==> config.mk <==
export PLATFORM = ihp-sg13g2
export DESIGN_NAME = ureg_cmd_sequencer
export DESIGN_NICKNAME = d
export VERILOG_FILES = /design/src/rtl/ureg_pkg.sv /design/src/rtl/ureg_cmd_sequencer.sv
export SDC_FILE = /design/constraint.sdc
export NUM_CORES = 1
export LEC_CHECK = 0
export ABC_AREA = 1
export BUFFER_PORTS_ARGS = -buffer_cell sg13g2_buf_1
export CORE_UTILIZATION = 54
export DETAILED_ROUTE_END_ITERATION = 16
export PLACE_DENSITY = 0.81
export SYNTH_ARGS = -nofsm -noshare
export SYNTH_HDL_FRONTEND = slang
export SYNTH_SLANG_ARGS = --single-unit
export TNS_END_PERCENT = 10
==> constraint.sdc <==
create_clock -name clk -period 1.1 [get_ports clk]
set_input_delay 0.22 -clock clk [delete_from_list [all_inputs] [get_ports clk]]
set_output_delay 0.22 -clock clk [all_outputs]
set_load 0.02 [all_outputs]
==> src/rtl/ureg_pkg.sv <==
// Shared types and default sizes for the 4-bit universal shift register,
// its command sequencer and their benches.
package ureg_pkg;

    localparam int unsigned UREG_WIDTH = 4;
    localparam int unsigned UREG_CNT_W = 4;

    typedef enum logic [1:0] {
        MODE_SISO = 2'b00,
        MODE_SIPO = 2'b01,
        MODE_PISO = 2'b10,
        MODE_PIPO = 2'b11
    } mode_t;

    typedef enum logic [2:0] {
        ST_IDLE   = 3'd0,
        ST_LOAD   = 3'd1,
        ST_SHIFT  = 3'd2,
        ST_SETTLE = 3'd3,
        ST_RESP   = 3'd4
    } seq_state_t;

endpackage

==> src/rtl/ureg_cmd_sequencer.sv <==
// Command stage for the universal shift register: takes one command per
// handshake, drives the register pins, and returns the collected result.
module ureg_cmd_sequencer
    import ureg_pkg::*;
#(
    parameter int unsigned WIDTH = UREG_WIDTH,
    parameter int unsigned CNT_W = UREG_CNT_W
) (
    input  logic             clk,
    input  logic             rst,
    input  logic             cmd_valid,
    output logic             cmd_ready,
    input  logic [1:0]       cmd_mode,
    input  logic [WIDTH-1:0] cmd_data,
    input  logic [CNT_W-1:0] cmd_shifts,
    input  logic             stall,
    output logic             reg_enable,
    output logic [1:0]       reg_mode,
    output logic             reg_load,
    output logic             reg_serial_in,
    output logic [WIDTH-1:0] reg_parallel_in,
    input  logic             reg_serial_out,
    input  logic [WIDTH-1:0] reg_parallel_out,
    output logic             rsp_valid,
    input  logic             rsp_ready,
    output logic [WIDTH-1:0] rsp_data,
    output logic             busy
);

    localparam int unsigned IW = $clog2(WIDTH);

    seq_state_t       state;
    mode_t            mode_q;
    logic [WIDTH-1:0] data_q;
    logic [CNT_W-1:0] shifts_q;
    logic [CNT_W-1:0] k_q;
    logic [IW-1:0]    pos_q;
    logic [WIDTH-1:0] capture_q;
    logic [WIDTH-1:0] rsp_q;
    logic [IW-1:0]    bit_idx;

    // pos_q tracks k mod WIDTH so long shift counts rotate through the data
    assign bit_idx = IW'(WIDTH - 1) - pos_q;

    always_ff @(posedge clk) begin
        if (rst) begin
            state     <= ST_IDLE;
            mode_q    <= MODE_SISO;
            data_q    <= '0;
            shifts_q  <= '0;
            k_q       <= '0;
            pos_q     <= '0;
            capture_q <= '0;
            rsp_q     <= '0;
        end else begin
            case (state)
                ST_IDLE: begin
                    if (cmd_valid) begin
                        mode_q    <= mode_t'(cmd_mode);
                        data_q    <= cmd_data;
                        shifts_q  <= cmd_shifts;
                        k_q       <= '0;
                        pos_q     <= '0;
                        capture_q <= '0;
                        if (cmd_mode[1])
                            state <= ST_LOAD;
                        else if (cmd_shifts == '0)
                            state <= ST_SETTLE;
                        else
                            state <= ST_SHIFT;
                    end
                end
                ST_LOAD: begin
                    if (!stall) begin
                        if (mode_q == MODE_PIPO || shifts_q == '0)
                            state <= ST_SETTLE;
                        else
                            state <= ST_SHIFT;
                    end
                end
                ST_SHIFT: begin
                    if (!stall) begin
                        k_q       <= k_q + CNT_W'(1);
                        pos_q     <= (pos_q == IW'(WIDTH - 1)) ? '0 : pos_q + IW'(1);
                        capture_q <= {capture_q[WIDTH-2:0], reg_serial_out};
                        if (k_q == shifts_q - CNT_W'(1))
                            state <= ST_SETTLE;
                    end
                end
                ST_SETTLE: begin
                    if (mode_q == MODE_SIPO || mode_q == MODE_PIPO)
                        rsp_q <= reg_parallel_out;
                    else
                        rsp_q <= capture_q;
                    state <= ST_RESP;
                end
                ST_RESP: begin
                    if (rsp_ready)
                        state <= ST_IDLE;
                end
                default: state <= ST_IDLE;
            endcase
        end
    end

    // Moore decode; only reg_enable sees stall so a frozen cycle never clocks the register
    assign cmd_ready       = (state == ST_IDLE);
    assign busy            = (state != ST_IDLE);
    assign rsp_valid       = (state == ST_RESP);
    assign rsp_data        = rsp_q;
    assign reg_enable      = (state == ST_LOAD || state == ST_SHIFT) && !stall;
    assign reg_load        = (state == ST_LOAD);
    assign reg_mode        = mode_q;
    assign reg_parallel_in = data_q;
    assign reg_serial_in   = (state == ST_SHIFT) && !mode_q[1] && data_q[bit_idx];

endmodule

==> results.md, run 1 <==
* Max Cap Violations at 0
* CTS tree: built
* RSZ-0062 raised after global routing: true
* Startpoint Class: register
* Reg2reg setup slack at -10 ps
* Hold path depth at 3
* Final Hold Fails at 0
* Area delta synth->final at 27.8%
* Synthesized flop and latch total at 27
* Setup Skew at 7.34 ps
* Minimum clock period at ~1200 ps
* Failing checks: setup timing
* Sink Count at 27
* Reg2reg path depth at 9
* Core Util, Final at 71.3%
* Final nets at 287
* Cell taking the most area after synthesis: dfrbpq_1
* Longest Clk Path Bufs at 2
* # diodes at 0
* WP data required at 880 ps
* Routed vias/inst at 5.18
* Most Crowded Layer GR: Metal2
* Outcome: finished, violations left
* Via count at about 1.4k
* Setup slack at placement at 16.8 ps
* Routed WL at 5.06 mm
* Max-fanout violation count at 0
* Final period utilization at 105%
* Critical path type: register to output port
* Wire per inst at roughly 19 um
* H-tree Lvls at 2
* Die footprint at about 0.011 mm^2
* Final setup fails at 6
* Initial Util at 55.7%
* Most frequent cells in the layout: 46 x buf_1, 27 x tiehi, 24 x inv_1
* R2R Path End: k_q[3]
* Post-Synthesis Cells at 181
* Worst Hold Class: input port to register
* Post-DP HPWL at slightly below 4 mm
* Initial DRC count at 53
* Synth top area share at between 50% and 60%
* Top Ports at 36
* Leak pwr at 0.0967 uW
* Post-synthesis sequential area ratio at 50.5%
* Worst setup margin at -52.6 ps
* Worst setup EP type: output port
* Initial antenna violation count at 0
* Peak supply drop at 0.0111 V
* Syn_area_per_cell at 14.5 um^2
* Worst endpoint data arrival time at 930 ps
* Synthesized area at around 0.0026 mm^2
* CTS root buffer: buf_2
* Crit path max fanout at 3
* Grt Metal4 use at 1.04%
* Clock Latency Late Sink at 210 ps
* PwrDens at ~940 mW/mm^2
* FP Rows at 18
* Metal2 global-route usage at between 10% and 20%
* Well Taps at 0
* Post-DRT Antenna Nets at 0
* Slew margin rel. at 89.3%
* Slew Limit Fails at 0
* Die width at 105 um
* Fmax achieved at 868 MHz
* Top cells by area, synth: dfrbpq_1 50%, a21oi_1 8.3%, o21ai_1 7.3%
* Share of cells above drive strength 1 at roughly 16%
* DRT Pass-1 Iters at 4
* Yosys cell types at 21
* Min-Delay Startpoint: cmd_data[3]
* Least-Margin Pin Slew at 267 ps
* DRC violations left at 0
* GRT overflow at 0
* Largest net degree at the start of global routing at 9
* Number of global-route vias before repair at about 1.4k
* PortBufs at 35
* GPL Wtd Cong at 0.458
* Die Y at 105 um
* Commonest non-fill, non-tap cell in the layout: buf_1
* Num CTS Buffers at 5
* Synth warnings at 1
* Grt Metal3 use at a little under a tenth
* Core footprint at 0.00470 mm^2
* Worst-path clk slew at 80 ps
* Global-route wire length before repair at 8.09 mm
* Launch point of the worst reg-to-reg path: state[0]
* Total Routing Usage GR at just under 7%
* Hold endpoint: reg_parallel_in[3]
where the power goes:
| part | internal (uW) | switching (uW) | total [uW] |
|---|---|---|---|
| logic | 446 | 694 | 1140 |
| clock network | 94.6 | 199 | 294 |
| registers | 1620 | 102 | 1730 |
| total | 2160 | 996 | 3160 |
logic make-up after synthesis:
| group | Yosys count | synth area share (%) |
|---|---|---|
| AOI/OAI and AO/OA | 51 | 18.3 |
| xor gates and xnor gates | 4 | 2.21 |
| buffers and inverters | 29 | 6.44 |
| DFF | 27 | 50.5 |
| other | 1 | 0.277 |
| and+or+nand+nor | 69 | 22.3 |
how the worst max path moves through the flow:
| stage | cells after the start | endpoint | slack [ps] | from |
|---|---|---|---|---|
| 3_5_place_dp | 10 | state[0] | 20 | shifts_q[1] |
| 5_1_grt | 6 | reg_serial_in | -140 | state[0] |
| 4_1_cts | 6 | reg_serial_in | -50 | state[2] |
| 3_3_place_gp | 10 | state[0] | 40 | shifts_q[1] |
| 6_report | 6 | reg_enable | -50 | state[2] |
| 2_1_floorplan | 9 | k_q[1] | -5 | state[2] |
registers in the layout, summed over array words and instances (netlist names):
signal	flops
capture_q	4
k_q	4
reg_parallel_in	4
rsp_data	4
shifts_q	4
state	3
pos_q	2
reg_mode	2
final cells by class:
class	instances	area, um^2
Tie cell	27	196
Clock buffer	5	45.4
Sequential cell	27	1340
Inverter	26	151
Timing Repair Buffer	56	445
Fill cell	245	1350
Multi-Input combinational cell	124	1170
Clock inverter	1	5.44
per-layer routing:
metal   share of wire (%)  wire, um  vias up
Metal1                  -         -      761
Metal2                 57      2860      555
Metal3                 36      1830       59
Metal4                6.9       351        3
Metal5               0.42        21        -
synth_stat cells:
cell type	count
nor3_1	5
nor2_1	17
inv_2	2
nor2b_1	9
buf_1	2
dfrbpq_1	27
inv_1	24
a221oi_1	2
xnor2_1	3
nand2_1	23
nor2_2	6
nor3_2	2
a22oi_1	4
o21ai_1	21
tiehi	1
a21oi_1	24
nor4_1	1
xor2_1	1
nand3_1	5
and3_1	1
buf_2	1
metrics by stage:
step	total power (uW)	cells	hold slack [ps]	TNS [ps]	instance area (um^2)
detailed placement	2770	255	291	0	3180
global placement	2750	255	291	0	3180
finish	3160	266	158	-121	3350
CTS	3090	263	150	-202	3280
floorplan	2430	207	275	-6.86	2810
global route	3360	266	131	-1580	3350
repair_timing:
item / 4_1_cts / 5_1_grt
resized for setup: 11 / 15
pin swaps: 3 / 7
endpoints found under the setup margin: 4 / 26
hold buffers: 0 / 0
setup buffers: 2 / 3
critical path, cell delays in order (launching register included):
cell,delay [ps]
dfrbpq_2,210
buf_2,90
nor3_2,120
nor2_1,70
buf_1,80
nor2_1,50
buf_2,100
(Power assumes the default switching activity.)
==> run 2, diff against run 1 <==
- CELL_PAD_IN_SITES_DETAIL_PLACEMENT: unset -> 0
- CELL_PAD_IN_SITES_GLOBAL_PLACEMENT: unset -> 1
- CORE_UTILIZATION: 54 -> 41
- PLACE_DENSITY: 0.81 -> 0.8
==> results.md, run 2 (synthesis gave the netlist of run 1 again) <==
* Min-Delay Startpoint: cmd_data[3]
* Global-route wire length before repair at 7.72 mm (-4.6%)
* Minimum clock period at 1130 ps (-18.5 ps)
* Routed vias/inst at 4.93 (-4.9%)
* Final Hold Fails at 0 (unchanged)
* Die width at 115 um (+9.8%)
* Wire per inst at 19.1 um (+0.36%)
* Total Routing Usage GR at 5.30% (-1.4 points)
* Share of cells above drive strength 1 at 16.2% (+0.44 points)
* H-tree Lvls at 2 (unchanged)
* Sink Count at 27 (unchanged)
* Wire length on Metal4 at 59 um (-83%)
* Crit path max fanout at 3 (unchanged)
* WP data required at 880 ps (about the same)
* Leak pwr at 0.173 uW (+79%)
* Die footprint at 0.0132 mm^2 (+21%)
* Area delta synth->final at 29.5%
* Initial DRC count at 53 (unchanged)
* Core footprint at 0.00602 mm^2 (+28%)
* DR WL Metal3 at 2.12 mm (+16%)
* Launch point of the worst reg-to-reg path: state[0]
* Slew Limit Fails at 0 (unchanged)
* Well Taps at 0 (unchanged)
* Final period utilization at 103% (-1.7 points)
* Outcome: finished, violations left
* CTS root buffer: buf_4
* CTS tree: built
* Worst-path clk slew at 50 ps (-30 ps)
* GRT overflow at 0 (unchanged)
* Final nets at 286 (-0.35%)
* Failing checks: setup timing
* PwrDens at 964 mW/mm^2 (+2.3%)
* Slew margin rel. at 92.4% (+3.1 points)
* Post-DP HPWL at 3.97 mm (+1.8%)
* Number of global-route vias before repair at 1,299 (-8.3%)
* Most frequent cells in the layout: 46 x buf_1, 27 x tiehi, 22 x inv_1, 22 x a21oi_1
* Worst Hold Class: input port to register
* Top Ports at 36 (unchanged)
* Longest Clk Path Bufs at 2 (unchanged)
* Peak supply drop at 0.0101 V (-9.0%)
* Setup Skew at 3.44 ps (-3.90 ps)
* Setup slack at placement at 3.86 ps (-12.9 ps)
* Die Y at 115 um (+9.8%)
* Worst setup path start: state[2]
* Commonest non-fill, non-tap cell in the layout: buf_1
* Reg power frac at 53.0% (-1.6 points)
* DR top layer: Metal4
* Worst endpoint data arrival time at 910 ps (-20 ps)
* RSZ-0062 raised after global routing: true
* Routed WL at 5.06 mm (about the same)
* Critical path type: register to output port
* Worst setup EP type: output port
* Psw at 1010 uW (+1.1%)
* FP Rows at 20 (+2)
* Sw frac at 30.8% (-0.76 points)
* DRT Metal2 WL at 2.88 mm (+0.70%)
* Final setup fails at 3 (-3)
* Combinational cell fraction of total power at 35.4% (-0.7 points)
* Initial antenna violation count at 0 (unchanged)
* Largest net degree at the start of global routing at 9 (unchanged)
* Max-fanout violation count at 0 (unchanged)
* DRC violations left at 0 (unchanged)
* Fmax achieved at 882 MHz (+1.6%)
* DRT Pass-1 Iters at 4 (unchanged)
* Finished Cell Area at 0.00339 mm^2 (+1.3%)
* Post-DRT Antenna Nets at 0 (unchanged)
* Total power at 3270 uW (+3.6%)
* PortBufs at 35 (unchanged)
* Startpoint Class: register
* Core Util, Final at 56.4% (-15 points)
* Initial Util at 43.5% (-12 points)
* # diodes at 0 (unchanged)
* Clock group share of total power at 11.5% (+2.2 points)
* Post-DP Area at 0.00318 mm^2 (-0.11%)
* Num CTS Buffers at 5 (unchanged)
* GPL Wtd Cong at 0.481 (+5.0%)
* Least-Margin Pin Slew at 190 ps (-77.6 ps)
* Max Cap Violations at 0 (unchanged)
* P_int at 2270 uW (+4.8%)
* Via count at 1,306 (-5.2%)
* Clock Latency Late Sink at 190 ps (-20 ps)
* Worst setup margin at -34.1 ps (+18.5 ps)
## run 2: cell types whose count changed in the layout (fill, tap and decap cells not counted)
cell,previous run,this run
buf_4,1,7
inv_1,24,22
dfrbpq_1,20,21
buf_8,1,2
nand2_2,1,2
dfrbpq_2,7,6
inv_2,2,4
nand2_1,22,21
buf_2,13,5
## run 2: per-stage QoR
step	std cells	hold WS, ps	setup TNS [ps]
floorplan	207	275	-6.86
global placement	253	294	0
detailed placement	253	292	0
CTS	262	174	-94.5
global route	265	170	-798
finish	265	181	-54.1
## run 2: area by class of cell
type	count	area, um^2
fillers	367	2630
flip-flops and latches	27	1330
multi-input cells	124	1180
repair buffers	55	455
tie cells	27	196
inverters	26	154
clock buffers	5	72.6
clock inverters	1	5.44
## run 2: power groups by stage
| stage | clock [uW] | sequential, uW | combinational, uW |
|---|---|---|---|
| after floorplan | 0 | 1780 | 647 |
| after global routing | 423 | 1760 | 1290 |
| after global placement | 0 | 1740 | 1040 |
| after CTS | 389 | 1730 | 1080 |
| final | 378 | 1740 | 1160 |
| after detailed placement | 0 | 1740 | 1030 |
## run 2: path summary, 6_finish.rpt
| kind | slack, ps | cells past startpoint | end |
|---|---|---|---|
| worst max register to register | 0 | 10 | k_q[3] |
| worst max-delay path | -30 | 6 | reg_enable |
| worst min-delay path | 180 | 3 | reg_parallel_in[3] |
| worst min register to register | 330 | 2 | k_q[1] |
## run 2: repair_timing
item,CTS,global route
hold buffers,0,0
resized for setup,8,17
cloned,0,0
endpoints found under the setup margin,4,20
setup buffers,3,3
pin swaps,2,7
## run 2: critical path, stage by stage (launching register included)
cell and delay [ps]:
dfrbpq_2 190, buf_2 90, nor3_2 110, nor2_1 80, buf_1 90, nor2_1 60, buf_2 100
## run 2: per-layer routing
metal	vias to the layer above	global-route usage [%]
Metal1	761	-
Metal2	535	13.2
Metal3	10	8.55
Metal4	0	0
Metal5	-	0
==> run 3, diff against run 2 <==
- MAX_ROUTING_LAYER: unset -> Metal4
==> results.md, run 3 (synthesis gave the netlist of run 1 again) <==
* Routed WL at 5.05 mm (-0.14%)
* Final Hold Fails at 0 (unchanged)
* Final period utilization at 103% (about the same)
* RSZ-0062 raised after global routing: true
* Most frequent cells in the layout: 46 x buf_1, 27 x tiehi, 22 x inv_1, 22 x a21oi_1
* Worst setup path start: state[2]
* Crit path cell chain: buf_2 > nor3_2 > nor2_1 > buf_1 > nor2_1 > buf_2
* DRT Metal2 WL at 2.88 mm (about the same)
* Peak supply drop at 0.0101 V (about the same)
* # diodes at 0 (unchanged)
* Hold endpoint: reg_parallel_in[3]
* Global-route wire length before repair at 7.73 mm (+0.18%)
* Worst-path clk slew at 50 ps (about the same)
* R2R Path End: k_q[3]
* PortBufs at 35 (unchanged)
* Fmax achieved at 882 MHz (about the same)
* Commonest non-fill, non-tap cell in the layout: buf_1
* Via count at 1,311 (+0.38%)
* Hold path depth at 3 (unchanged)
* Minimum clock period at 1130 ps (-0.742 ps)
* Fillers at 367 (unchanged)
* Wire per inst at 19.1 um (-0.14%)
* Failing checks: setup timing
* Post-DP HPWL at 3.97 mm (unchanged)
* Sink Count at 27 (unchanged)
* FF+latch area at 0.00133 mm^2 (unchanged)
* Setup Skew at 4.36 ps (+0.918 ps)
* CTS tree: built
* Max-fanout violation count at 0 (unchanged)
* Final setup fails at 3 (unchanged)
* Crit-path max cell delay at 190 ps (about the same)
* Min-Delay Startpoint: cmd_data[3]
* Launch point of the worst reg-to-reg path: state[0]
* Leak pwr at 0.173 uW (unchanged)
* Worst setup EP type: output port
* Max Cap Violations at 0 (unchanged)
* WP data required at 880 ps (about the same)
* Outcome: finished, violations left
* Well Taps at 0 (unchanged)
* Top Ports at 36 (unchanged)
* Slowest-stage cell, CP: dfrbpq_2
* DRC violations left at 0 (unchanged)
* Longest Clk Path Bufs at 2 (unchanged)
* Total Routing Usage GR at 7.37% (+2.1 points)
* Die Y at 115 um (unchanged)
* Initial DRC count at 49 (-7.5%)
* Finished Cell Area at 0.00339 mm^2 (unchanged)
* Worst Hold Class: input port to register
* Critical path's top delay family: buffers and inverters
* Num CTS Buffers at 5 (unchanged)
* CTS root buffer: buf_4
* Hold_ws at 179 ps (-1.52 ps)
* Reg2reg path depth at 10 (unchanged)
* Reg2reg setup slack at 0 ps (unchanged)
* Worst setup margin at -33.4 ps (+0.742 ps)
* Number of global-route vias before repair at 1,309 (+0.77%)
* DRT Pass-1 Iters at 4 (unchanged)
* GPL Wtd Cong at 0.593 (+23%)
* Startpoint Class: register
* Initial antenna violation count at 0 (unchanged)
* Core footprint at 0.00602 mm^2 (unchanged)
* Worst endpoint data arrival time at 910 ps (about the same)
* Wire length on Metal4 at 63 um (+6.8%)
* Critical path type: register to output port
* Initial Util at 43.5% (unchanged)
* H-tree Lvls at 2 (unchanged)
* GRT overflow at 0 (unchanged)
* Least-Margin Pin Slew at 192 ps (+1.64 ps)
* CTS Hold Buffers Added at 0 (unchanged)
* Clock Latency Late Sink at 190 ps (about the same)
* Largest net degree at the start of global routing at 9 (unchanged)
* Crit path max fanout at 3 (unchanged)
* Final nets at 286 (unchanged)
* Routed vias/inst at 4.95 (+0.38%)
* WP buf/inv at 3 (unchanged)
* Area of the multi-input gates at 0.00118 mm^2 (unchanged)
* DR WL Metal3 at 2.11 mm (-0.42%)
* Setup slack at placement at 3.86 ps (unchanged)
* Slew Limit Fails at 0 (unchanged)
* Slew margin rel. at 92.4% (about the same)
* Core Util, Final at 56.4% (unchanged)
* Post-DRT Antenna Nets at 0 (unchanged)
* Die footprint at 0.0132 mm^2 (unchanged)
* FP Rows at 20 (unchanged)
* Die width at 115 um (unchanged)
* Area delta synth->final at 29.5% (unchanged)
* Post-DP Area at 0.00318 mm^2 (unchanged)
* PwrDens at 963 mW/mm^2 (-0.13%)
* Share of cells above drive strength 1 at 16.2% (unchanged)
## run 3: worst max-delay path by stage
stage	slack (ps)	endpoint	cells after the start
floorplan	-5	k_q[1]	9
global placement	10	state[0]	10
detailed placement	4	state[0]	10
CTS	-30	reg_serial_in	6
global route	-100	k_q[3]	10
finish	-30	reg_enable	6
## run 3: cell type report
| type | instances | area share [%] |
|---|---|---|
| Clock buffer | 5 | 2.14 |
| Clock inverter | 1 | 0.160 |
| Inverter | 26 | 4.54 |
| Multi-Input combinational cell | 124 | 34.7 |
| Sequential cell | 27 | 39.3 |
| Tie cell | 27 | 5.77 |
| Timing Repair Buffer | 55 | 13.4 |
## run 3: metal layers
layer	part of all wire [%]	track usage (%)
Metal5	0	-
Metal4	1.2	0
Metal3	42	8.55
Metal2	57	13.2
## run 3: worst register-to-register path: cells and delay by family (launching register included)
| family | cells | stage delay, ps |
|---|---|---|
| simple gates | 6 | 530 |
| flops | 1 | 200 |
| buf+inv | 3 | 150 |
| compound gates | 1 | 100 |
## run 3: timing repair
item,in CTS,in global routing
setup buffers,3,3
pin swaps,2,7
setup endpoints to repair,4,20
gates resized for setup,8,17
## run 3: power breakdown
part | switching [uW] | internal (uW) | total [uW]
Combinational | 692 | 464 | 1160
Clock | 206 | 171 | 377
Sequential | 105 | 1630 | 1740
## run 3: metrics by stage
stage / TNS, ps / total power (uW) / instances
floorplan: -6.86 / 2430 / 207
global placement: 0 / 2780 / 253
detailed placement: 0 / 2780 / 253
CTS: -94.5 / 3200 / 262
global route: -800 / 3470 / 265
finish: -55.6 / 3270 / 265
